==> src/rtl/muldiv_issue.sv <==
// M-extension issue stage: latches one RV64M instruction, handshakes with MULDIV, writes back.
// Optional macro MULDIV_FASTPATH_EN resolves divide-by-zero and signed overflow without MULDIV.
module muldiv_issue #(
   parameter int unsigned XLEN = 64
) (
   input  logic            clk,
   input  logic            rst,
   input  logic            start_i,
   input  logic [2:0]      funct3_i,
   input  logic            word_i,
   input  logic [XLEN-1:0] rs1_i,
   input  logic [XLEN-1:0] rs2_i,
   input  logic            flush_i,
   output logic            mul_en_o,
   output logic            req_valid_o,
   output logic [XLEN-1:0] op_1_o,
   output logic [XLEN-1:0] op_2_o,
   output logic            sign_op_1_o,
   output logic            sign_op_2_o,
   input  logic            ready_i,
   input  logic            valid_i,
   input  logic [XLEN-1:0] data_1_i,
   input  logic [XLEN-1:0] data_2_i,
   output logic            stall_o,
   output logic [XLEN-1:0] result_o,
   output logic            result_valid_o
);

   localparam int unsigned RegBus = XLEN;

   typedef enum logic [2:0] {StIdle, StReq, StWait, StDone, StDrain} state_e;

   state_e            state_q, state_d;
   logic [2:0]        funct3_q;
   logic              word_q;
   logic [RegBus-1:0] op_1_q, op_2_q, result_q;
   logic              mul_en_q, sign_1_q, sign_2_q;

   logic              is_mul, sgn_1, sgn_2;
   logic [RegBus-1:0] prep_1, prep_2;
   logic [RegBus-1:0] res_raw, res_sel;
   logic              fast;
   logic [RegBus-1:0] fast_res;

   function automatic logic [RegBus-1:0] word_adj(input logic [RegBus-1:0] r);
      return {{(RegBus-32){r[31]}}, r[31:0]};
   endfunction

   // High half / remainder for everything except MUL, DIV, DIVU.
   function automatic logic sel_hi(input logic [2:0] f3);
      return !(f3 == 3'd0 || f3 == 3'd4 || f3 == 3'd5);
   endfunction

   always_comb begin
      is_mul = ~funct3_i[2];
      case (funct3_i)
         3'd0, 3'd1, 3'd4, 3'd6: {sgn_1, sgn_2} = 2'b11;
         3'd2:                   {sgn_1, sgn_2} = 2'b10;
         default:                {sgn_1, sgn_2} = 2'b00;
      endcase
      prep_1 = rs1_i;
      prep_2 = rs2_i;
      if (word_i) begin
         prep_1 = {{(RegBus-32){sgn_1 & rs1_i[31]}}, rs1_i[31:0]};
         prep_2 = {{(RegBus-32){sgn_2 & rs2_i[31]}}, rs2_i[31:0]};
      end
   end

`ifdef MULDIV_FASTPATH_EN
   localparam logic [RegBus-1:0] MinNeg  = {1'b1, {(RegBus-1){1'b0}}};
   localparam logic [RegBus-1:0] MinNegW = {{(RegBus-31){1'b1}}, {31{1'b0}}};

   logic              div_zero, div_ovf;
   logic [RegBus-1:0] fast_quo, fast_rem, fast_raw;

   always_comb begin
      div_zero = ~is_mul & (prep_2 == '0);
      div_ovf  = ~is_mul & sgn_1 & (prep_1 == (word_i ? MinNegW : MinNeg)) & (prep_2 == '1);
      fast     = div_zero | div_ovf;
      fast_quo = div_zero ? '1 : prep_1;
      fast_rem = div_zero ? prep_1 : '0;
      fast_raw = sel_hi(funct3_i) ? fast_rem : fast_quo;
      fast_res = word_i ? word_adj(fast_raw) : fast_raw;
   end
`else
   assign fast     = 1'b0;
   assign fast_res = '0;
`endif

   always_comb begin
      res_raw = sel_hi(funct3_q) ? data_2_i : data_1_i;
      res_sel = word_q ? word_adj(res_raw) : res_raw;
   end

   always_comb begin
      state_d = state_q;
      unique case (state_q)
         StIdle:  if (start_i) state_d = fast ? StDone : StReq;
         StReq: begin
            if (flush_i)      state_d = StIdle;
            else if (ready_i) state_d = StWait;
         end
         StWait: begin
            if (flush_i && valid_i) state_d = StIdle;
            else if (flush_i)       state_d = StDrain;
            else if (valid_i)       state_d = StDone;
         end
         StDrain: if (valid_i) state_d = StIdle;
         StDone:  state_d = StIdle;
         default: state_d = StIdle;
      endcase
   end

   always_ff @(posedge clk) begin
      if (rst) begin
         state_q  <= StIdle;
         funct3_q <= '0;
         word_q   <= 1'b0;
         op_1_q   <= '0;
         op_2_q   <= '0;
         mul_en_q <= 1'b0;
         sign_1_q <= 1'b0;
         sign_2_q <= 1'b0;
         result_q <= '0;
      end else begin
         state_q <= state_d;
         if (state_q == StIdle && start_i) begin
            funct3_q <= funct3_i;
            word_q   <= word_i;
            op_1_q   <= prep_1;
            op_2_q   <= prep_2;
            mul_en_q <= is_mul;
            sign_1_q <= sgn_1;
            sign_2_q <= sgn_2;
            if (fast) result_q <= fast_res;
         end
         if (state_q == StWait && valid_i && !flush_i) result_q <= res_sel;
      end
   end

   // A flush in REQ withdraws the request in the same cycle so MULDIV never accepts it.
   assign req_valid_o    = (state_q == StReq) & ~flush_i;
   assign result_valid_o = (state_q == StDone);
   assign stall_o        = ((state_q == StIdle) & start_i) | (state_q == StReq) |
                           (state_q == StWait) | (state_q == StDrain);
   assign mul_en_o       = mul_en_q;
   assign sign_op_1_o    = sign_1_q;
   assign sign_op_2_o    = sign_2_q;
   assign op_1_o         = op_1_q;
   assign op_2_o         = op_2_q;
   assign result_o       = result_q;

endmodule
==> config.mk <==
export PLATFORM = ihp-sg13g2
export DESIGN_NAME = muldiv_issue
export DESIGN_NICKNAME = d
export VERILOG_FILES = /design/src/rtl/muldiv_issue.sv
export SDC_FILE = /design/constraint.sdc
export NUM_CORES = 1
export LEC_CHECK = 0
export ABC_CLOCK_PERIOD_IN_PS = 1350
export BUFFER_PORTS_ARGS = -buffer_cell sg13g2_buf_4
export CAP_MARGIN = 20
export CORE_MARGIN = 24
export CORE_UTILIZATION = 50
export DETAILED_ROUTE_END_ITERATION = 16
export PLACE_DENSITY = 0.89
export SLEW_MARGIN = 20
export SYNTH_ARGS = -nofsm -noshare
export SYNTH_HDL_FRONTEND = slang
export SYNTH_SLANG_ARGS = --single-unit
==> constraint.sdc <==
create_clock -name clk -period 1.35 [get_ports clk]
set_input_delay 0.27 -clock clk [delete_from_list [all_inputs] [get_ports clk]]
set_output_delay 0.27 -clock clk [all_outputs]
set_load 0.1 [all_outputs]
==> flow_summary_export.csv, run 1 <==
group,metric,value,unit
detailed_routing,vias,10400,
floorplanning,die_h,243,um
global_route,grt_pass1_wl,84100,um
critical_path,critPathArrivalTime,1.01,ns
synthesis,syn_avg_cell_area,17.6,um^2
floorplanning,ios,464,
sta,fin_skew,0.00654,ns
critical_path,worstPathRequired,1.08,ns
sta,drv_fanout,0,
global_route,grt_usage,12.7,%
cts,h-tree-depth,2,
synthesis,yosys_warnings,1,
critical_path,path_class,"flop to output port",
sta,period_share,94.7,%
min_path,hp-class,"input port to flop",
synthesis,synth_area,19000,um^2
global_route,antenna_found_initial,0,
critical_path,rr_startpoint,"funct3_q[0]$_SDFFE_PP0P_",
critical_path,r2r_slack,0.09,ns
sta,maxSlewViolCount,0,
power_and_ir_drop,pwr_density_cell,632,nW/um^2
run,drv_cap,0,
placement,place_congestion,0.613,
cts,cts_tree,"built",
cts,clock_latency,0.30,ns
cells_and_area,fin_nets,2101,
sta,min_period,1.28,ns
placement,hpwl,48900,um
floorplanning,initial_core_util,51.6,%
run_status,status,"finished clean",
power_and_ir_drop,peakVddDrop,13.7,mV
detailed_routing,wl_metal2,30000,um
critical_path,crit_fanout,8,
cells_and_area,utilization,78.2,%
min_path,hold_end,"state_q[2]$_SDFFE_PP0P_",
sta,relSlewSlack,89.7,%
sta,hold_viol,0,
floorplanning,rows,50,
detailed_routing,dr.pass1.iters,5,
min_path,hold_path_depth,2,
cts,cts-root-buf,"buf_8",
detailed_routing,wl_metal3,26700,um
detailed_routing,ant_nets,0,
min_path,hp-start,"valid_i",
critical_path,start_kind,"flop",
synthesis,ys_seq_elements,202,
detailed_routing,drtIter0Drc,910,
cts,cts.sinks,202,
global_route,grt_max_degree,9,
sta,rsz0062_at_grt,"true",
cells_and_area,syn_to_final_growth,51.6,%
detailed_routing,wl_metal4,2260,um
placement,pre_cts_slack,0.0108,ns
cts,hold_buffers,0,
sta,setup_ws,0.0717,ns
placement,portBuffers,463,
floorplanning,die-area,59100,um^2
detailed_routing,viasPerCell,5.64,
detailed_routing,route.detailed.drc,0,
floorplanning,taps,0,
critical_path,r2r.worst_path.cells,6,
floorplanning,die_w,243,um
cells_and_area,drive_gt1_share,33.4,%
cells_and_area,diodes,0,
power_and_ir_drop,p_leak,790,nW
detailed_routing,drt-total-wl,59100,um
global_route,gr-total-overflow,0,
cells_and_area,final_cells,1836,
floorplanning,core-area,36800,um^2
synthesis,ys_seq_area_share,52.0,%
critical_path,worstReg2RegEnd,"result_o[51]$_SDFFE_PP0P_",
critical_path,worstSetupEndpointType,"output port",
synthesis,postSynthCellCount,1079,
sta,tightestPinTransition,0.257,ns
cts,clkSlewWorstSetupHoldPaths,0.03,ns
placement,dp_cells,1802,
cts,clk_path_buf_depth,3,
detailed_routing,wl_per_cell,32.2,um
global_route,grt_pass1_vias,10500,
sta,max_clock_freq,0.782,GHz
synthesis,ys_types,30,
cts,cts_buffers,31,
sta,setup-violations-final,0,
[report_power, final]
group	total [mW]	switching [mW]	internal, mW
sequential	8.86	0.176	8.69
clock	5.12	1.75	3.37
combinational	4.23	2.73	1.49
total	18.2	4.66	13.6
[registers in the layout, summed over array words and instances, names as in the netlist]
register,cells
sign_op_2_o,1
result_o,64
funct3_q,3
sign_op_1_o,1
op_2_o,64
state_q,3
mul_en_o,1
op_1_o,64
word_q,1
[cell usage after synthesis (all sizes together)]
master  instances  share of area, %
a21o            1             0.067
a21oi         171               9.9
a22oi           1             0.057
and2            4              0.19
and3           31               2.1
buf           105               6.7
dfrbpq        202                52
inv            71               2.0
mux2            3              0.29
mux4           32               6.4
nand2         141               5.4
nand2b         65               3.1
nand3          31               1.5
nand3b          1             0.067
nor2           44               1.7
nor2b           4              0.19
nor3           35               1.7
nor4            2              0.11
o21ai         132               6.3
or2             2             0.095
tiehi           1             0.038
[layer usage]
| metal | share of wire, % | GRT usage, % | vias to the layer above |
|---|---|---|---|
| Metal5 | 0.095 | 0 | - |
| Metal1 | - | - | 5161 |
| Metal3 | 45 | 20.5 | 389 |
| Metal2 | 51 | 31.1 | 4795 |
| Metal4 | 3.8 | 0.162 | 12 |
[critical path: stages (launching register included)]
cell	delay (ns)
dfrbpq_1	0.19
buf_4	0.12
inv_1	0.05
nor2_1	0.10
and2_1	0.13
buf_8	0.11
[layout by cell type (no fill, tap or decap), drive strengths merged]
| master | n |
|---|---|
| or2 | 2 |
| nand3 | 31 |
| nor3 | 35 |
| dfrbpq | 202 |
| nand3b | 1 |
| mux2 | 3 |
| buf | 661 |
| nor4 | 2 |
| and3 | 31 |
| nand2b | 65 |
| a22oi | 1 |
| and2 | 4 |
| a21oi | 171 |
| mux4 | 32 |
| nor2b | 4 |
| nor2 | 44 |
| tiehi | 202 |
| nand2 | 141 |
| o21ai | 132 |
| inv | 71 |
| a21o | 1 |
[timing repair]
item | 4_1_cts | 5_1_grt
resized for setup | 3 | 15
setup buffers | 0 | 0
pin swaps | 0 | 0
setup endpoints to repair | 2 | 30
[stage by stage]
step	hold WS, ns	cell area, um^2	power (mW)	TNS [ns]
global placement	0.287	27300	13.0	0
CTS	0.123	28800	18.2	0
detailed placement	0.294	27300	13.1	0
global route	0.118	28800	18.7	-0.0392
floorplan	0.286	20500	11.7	0
finish	0.136	28800	18.2	0
[layout make-up]
| type | count | area [um^2] |
|---|---|---|
| clock buffer | 34 | 1430 |
| timing repair buffer | 627 | 8180 |
| inverter | 71 | 388 |
| tie | 202 | 1470 |
| sequential | 202 | 9900 |
| fill | 1405 | 8010 |
| multi-input combinational | 700 | 7450 |
[kinds of logic (layout without fill, tap and decap cells)]
| logic type | after synthesis | count (layout) | synth area share, % |
|---|---|---|---|
| AO/OA/AOI/OAI | 305 | 305 | 16.3 |
| buffers and inverters | 176 | 732 | 8.77 |
| flip-flops | 202 | 202 | 52.0 |
| multiplexers | 35 | 35 | 6.70 |
| other | 1 | 202 | 0.0382 |
| AND/OR/NAND/NOR | 360 | 360 | 16.1 |
[how the worst max path moves through the flow]
| stage | from | to | slack (ns) | cells past startpoint |
|---|---|---|---|---|
| 6_report | state_q[0]$_SDFFE_PP0P_ | req_valid_o | 0.07 | 5 |
| 5_1_grt | state_q[1]$_SDFFE_PP0P_ | op_2_o[7]$_SDFFE_PP0P_ | -0.01 | 7 |
| 4_1_cts | state_q[2]$_SDFFE_PP0P_ | result_o[62]$_SDFFE_PP0P_ | 0.008 | 8 |
| 3_5_place_dp | flush_i | result_o[62]$_SDFFE_PP0P_ | 0.01 | 8 |
| 3_3_place_gp | flush_i | result_o[30]$_SDFFE_PP0P_ | 0.11 | 8 |
| 2_1_floorplan | state_q[0]$_SDFFE_PP0P_ | stall_o | 0.06 | 4 |
Power figures use the tool's default switching activity.
==> inputs of run 2 (changes only) <==
CORE_MARGIN = 20   (was 24)
==> run 2 against run 1 <==
Cell count up 0.27%. Flip-flop and latch count unchanged. Fmax down 1.4%. Highest routed layer unchanged. Critical endpoint unchanged.
==> flow_summary_export.csv, run 2 (same netlist as run 1, synthesis figures left out) <==
group,metric,value,unit
global_route,antenna_found_initial,0,
placement,pre_cts_slack,0.0697,ns
cells_and_area,mostFrequentLayoutCell,"buf_4",
critical_path,crit_buf_inv,2,
power_and_ir_drop,p_sw,4.64,mW
sta,drv_fanout,0,
run,drv_cap,0,
sta,hold_viol,0,
critical_path,crit_chain,"buf_1 > nor2_1 > and2_1 > buf_8",
floorplanning,die_w,235,um
cts,hold_buffers,0,
detailed_routing,drt-total-wl,55600,um
placement,portBuffers,463,
power_and_ir_drop,p_clk_share,28.1,%
critical_path,crit_fanout,7,
global_route,grt_max_degree,9,
cts,clock_latency,0.30,ns
cts,clkSlewWorstSetupHoldPaths,0.03,ns
floorplanning,core-area,36700,um^2
critical_path,critPathTopFamily,"simple AND/OR/NAND/NOR gates",
min_path,hp-class,"input port to flop",
detailed_routing,wl_per_cell,30.2,um
detailed_routing,ant_nets,0,
cells_and_area,fin_nets,2106,
global_route,grt_pass1_wl,80700,um
cts,h-tree-depth,2,
cts,cts-root-buf,"buf_8",
cells_and_area,diodes,0,
floorplanning,rows,50,
cts,clk_path_buf_depth,3,
min_path,hold_path_depth,2,
sta,maxSlewViolCount,0,
power_and_ir_drop,pwr_density_cell,630,nW/um^2
cts,cts_tree,"built",
critical_path,r2r.worst_path.cells,6,
cells_and_area,utilization,78.7,%
power_and_ir_drop,p_comb_share,23.2,%
critical_path,worstSetupEndpointType,"output port",
sta,relSlewSlack,89.2,%
sta,fin_skew,0.00557,ns
detailed_routing,dr.pass1.iters,4,
sta,tightestPinTransition,0.270,ns
cells_and_area,seq_area,9900,um^2
power_and_ir_drop,peakVddDrop,10.5,mV
placement,place_congestion,0.627,
floorplanning,taps,0,
cts,cts.sinks,202,
detailed_routing,route.detailed.drc,0,
cells_and_area,n_fill_cell,1355,
cells_and_area,final_cells,1841,
power_and_ir_drop,p_leak,785,nW
critical_path,crit_path_top_delay_cell,"dfrbpq_1",
floorplanning,initial_core_util,51.7,%
sta,fin_tns_setup,0,ns
critical_path,worstPathRequired,1.08,ns
floorplanning,ios,464,
sta,period_share,96.1,%
placement,hpwl,46100,um
floorplanning,die_h,235,um
sta,min_period,1.30,ns
sta,rsz0062_at_grt,"false",
global_route,grt_pass1_vias,10400,
critical_path,r2r_slack,0.08,ns
cells_and_area,multiInputGateArea,7450,um^2
global_route,grt_usage,12.9,%
sta,max_clock_freq,0.771,GHz
critical_path,critical_path.max_stage_delay,0.19,ns
critical_path,path_class,"flop to output port",
power_and_ir_drop,swShare,25.4,%
detailed_routing,vias,10200,
run_status,status,"finished clean",
floorplanning,die-area,55200,um^2
power_and_ir_drop,power,18.2,mW
cells_and_area,drive_gt1_share,33.0,%
global_route,gr-total-overflow,0,
critical_path,start_kind,"flop",
detailed_routing,drtIter0Drc,677,
placement,dp_cells,1807,
power_and_ir_drop,seq_power_share,48.7,%
sta,setup-violations-final,0,
detailed_routing,viasPerCell,5.53,
cells_and_area,syn_to_final_growth,52.1,%
power_and_ir_drop,p_int,13.6,mW
sta,setup_ws,0.0531,ns
critical_path,path_depth,4,
critical_path,critPathArrivalTime,1.03,ns
cts,cts_buffers,31,
cells_and_area,final_cell_mix,"469 x buf_4, 202 x dfrbpq_1, 202 x tiehi",
==> run 2: worst paths after layout <==
check	start	end
worst min-delay path	valid_i	state_q[2]$_SDFFE_PP0P_
worst max-delay path	state_q[2]$_SDFFE_PP0P_	req_valid_o
worst max register to register	funct3_q[0]$_SDFFE_PP0P_	result_o[62]$_SDFFE_PP0P_
worst min register to register	op_2_o[15]$_SDFFE_PP0P_	op_2_o[15]$_SDFFE_PP0P_
==> run 2: through the flow <==
step / hold slack (ns) / instance area (um^2)
after floorplan: 0.286 / 20500
after global placement: 0.288 / 27400
after detailed placement: 0.292 / 27400
after CTS: 0.118 / 28900
after global routing: 0.109 / 28900
final: 0.128 / 28900
==> run 2: power by group through the flow <==
stage                     registers (mW)  clock network (mW)  logic [mW]
after floorplan                     10.3                   0        1.41
after global placement              8.91                   0        4.09
after detailed placement            8.93                   0        4.15
after CTS                           8.87                5.14        4.19
after global routing                8.89                5.37        4.42
final                               8.87                5.13        4.22
==> run 2: routing by layer <==
metal / up-vias / GRT usage [%] / share of wire [%] / routed length (um)
Metal2: 4697 / 32.4 / 52 / 28900
Metal4: 2 / 0.254 / 3.5 / 1930
Metal5: - / 0 / 0.0072 / 4
Metal1: 5179 / - / - / -
Metal3: 307 / 20.1 / 45 / 24700
==> run 2: cell type report <==
type	instances	share of cell area (%)
Clock buffer	34	4.96
Timing Repair Buffer	632	28.7
Tie cell	202	5.07
Sequential cell	202	34.2
Multi-Input combinational cell	700	25.8
Inverter	71	1.34
==> run 2: what timing repair did <==
item | 4_1_cts | 5_1_grt
setup buffers | 0 | 0
gates resized for setup | 3 | 7
setup endpoints to repair | 2 | 10
pin swaps | 0 | 0
==> inputs of run 3 (changes only) <==
BUFFER_PORTS_ARGS = -buffer_cell sg13g2_buf_2   (was -buffer_cell sg13g2_buf_4)
GPL_ROUTABILITY_DRIVEN = 0   (was unset)
==> run 3 against run 2 <==
Cell count grew 0.27%. Flip-flop and latch count is the same. Worst hold slack gained 0.014 ns. Final area shrank 8.7%. Combinational power shrank 8.8%. Fmax shrank 0.13%. Sequential power is essentially flat. Non-clock buffer count grew 5. Total power shrank 2.2%. Via count grew 2.0%. Die area is the same. Largest cell class unchanged. Highest routed layer unchanged.
==> flow_summary_export.csv, run 3 (same netlist as run 1, synthesis figures left out) <==
group,metric,value,unit
run_status,status,"finished clean",
critical_path,rr_startpoint,"state_q[0]$_SDFFE_PP0P_",
cts,cts_tree,"built",
cts,post-cts-setup-buffers,0,
min_path,hp-start,"rs2_i[29]",
global_route,grt_pass1_vias,10200,
floorplanning,die-area,55200,um^2
sta,setup-violations-final,0,
cells_and_area,stdcell_area,26400,um^2
cells_and_area,fin_nets,2111,
sta,min_period,1.30,ns
cells_and_area,final_cell_mix,"496 x buf_2, 202 x dfrbpq_1, 202 x tiehi",
detailed_routing,viasPerCell,5.63,
detailed_routing,vias,10400,
floorplanning,rows,50,
cells_and_area,syn_to_final_growth,38.9,%
cells_and_area,diodes,0,
global_route,gr-total-overflow,0,
floorplanning,ios,464,
floorplanning,core-area,36700,um^2
sta,tightestPinTransition,0.270,ns
sta,drv_fanout,0,
cts,clk_path_buf_depth,3,
cells_and_area,seq_area,9900,um^2
global_route,grt_pass1_wl,78300,um
power_and_ir_drop,p_leak,849,nW
cells_and_area,mostFrequentLayoutCell,"buf_2",
sta,relSlewSlack,89.2,%
critical_path,path_class,"flop to output port",
cts,cts.sinks,202,
min_path,hp-class,"input port to flop",
critical_path,critPathArrivalTime,1.03,ns
floorplanning,initial_core_util,51.7,%
detailed_routing,ant_nets,0,
detailed_routing,drtIter0Drc,921,
cells_and_area,multiInputGateArea,7450,um^2
cells_and_area,n_fill_cell,1641,
cts,hold_buffers,0,
detailed_routing,route.detailed.drc,0,
detailed_routing,wl_per_cell,29.8,um
critical_path,worstPathRequired,1.08,ns
detailed_routing,dr.pass1.iters,5,
sta,max_clock_freq,0.770,GHz
power_and_ir_drop,peakVddDrop,16.3,mV
critical_path,crit_fanout,8,
cts,h-tree-depth,2,
cts,cts_buffers,31,
placement,pre_cts_slack,0.0851,ns
cts,clkSlewWorstSetupHoldPaths,0.03,ns
cts,clock_latency,0.30,ns
floorplanning,die_h,235,um
floorplanning,taps,0,
cts,cts-root-buf,"buf_8",
cells_and_area,drive_gt1_share,33.4,%
placement,dpl-instance-area,24900,um^2
sta,maxSlewViolCount,0,
global_route,antenna_found_initial,0,
run,drv_cap,0,
critical_path,worstSetupEndpointType,"output port",
detailed_routing,drt-total-wl,55000,um
critical_path,startpoint,"state_q[1]$_SDFFE_PP0P_",
floorplanning,die_w,235,um
sta,setup_ws,0.0513,ns
placement,hpwl,45800,um
sta,period_share,96.2,%
placement,portBuffers,463,
sta,hold_viol,0,
critical_path,start_kind,"flop",
global_route,grt_usage,12.5,%
power_and_ir_drop,pwr_density_cell,674,nW/um^2
global_route,grt_max_degree,9,
sta,fin_skew,0.00419,ns
-- run 3: cell types whose count changed in the layout (fill, tap and decap cells not counted) --
cell	change
buf_1	-4
buf_2	+474
buf_4	-462
buf_8	-3
-- run 3: cell type report --
| class | count | area share, % |
|---|---|---|
| sequential | 202 | 37.5 |
| multi-input combinational | 700 | 28.2 |
| timing repair buffer | 637 | 21.9 |
| tie | 202 | 5.55 |
| clock buffer | 34 | 5.43 |
| inverter | 71 | 1.47 |
-- run 3: metrics by stage --
step | hold WS [ns] | std cells | setup TNS (ns) | power [mW] | util [%]
after floorplan | 0.286 | 1280 | 0 | 11.7 | -
after global placement | 0.283 | 1812 | 0 | 12.6 | 67.8
after detailed placement | 0.288 | 1812 | 0 | 12.7 | 67.8
after CTS | 0.125 | 1846 | 0 | 17.8 | 71.8
after global routing | 0.119 | 1846 | -0.0250 | 18.3 | 71.9
final | 0.143 | 1846 | 0 | 17.8 | 71.9
-- run 3: path summary, 6_finish.rpt --
check	endpoint	slack [ns]	cells after the start
max reg2reg	op_2_o[40]$_SDFFE_PP0P_	0.10	7
min reg2reg	op_1_o[29]$_SDFFE_PP0P_	0.29	2
min	op_2_o[29]$_SDFFE_PP0P_	0.14	3
max	stall_o	0.05	5
-- run 3: what timing repair did --
item,in CTS,in global routing
setup endpoints to repair,3,6
gates cloned,0,0
resized for setup,5,6
-- run 3: where the power goes --
group | switching [mW] | internal [mW] | total (mW)
Sequential | 0.163 | 8.69 | 8.85
Clock | 1.74 | 3.37 | 5.11
Combinational | 2.70 | 1.14 | 3.85
Total | 4.61 | 13.2 | 17.8
-- run 3: routing by layer --
layer,GRT usage [%],wire length (um),vias to the layer above
Metal5,0,68,-
Metal4,0.350,2570,8
Metal3,19.5,24600,392
Metal2,31.4,27800,4810
Metal1,-,-,5176
-- run 3: worst max-delay path: stages, from the launching register on --
cell,delay [ns]
dfrbpq_1,0.20
buf_2,0.12
o21ai_1,0.11
nand2_1,0.09
a21oi_2,0.09
buf_8,0.13
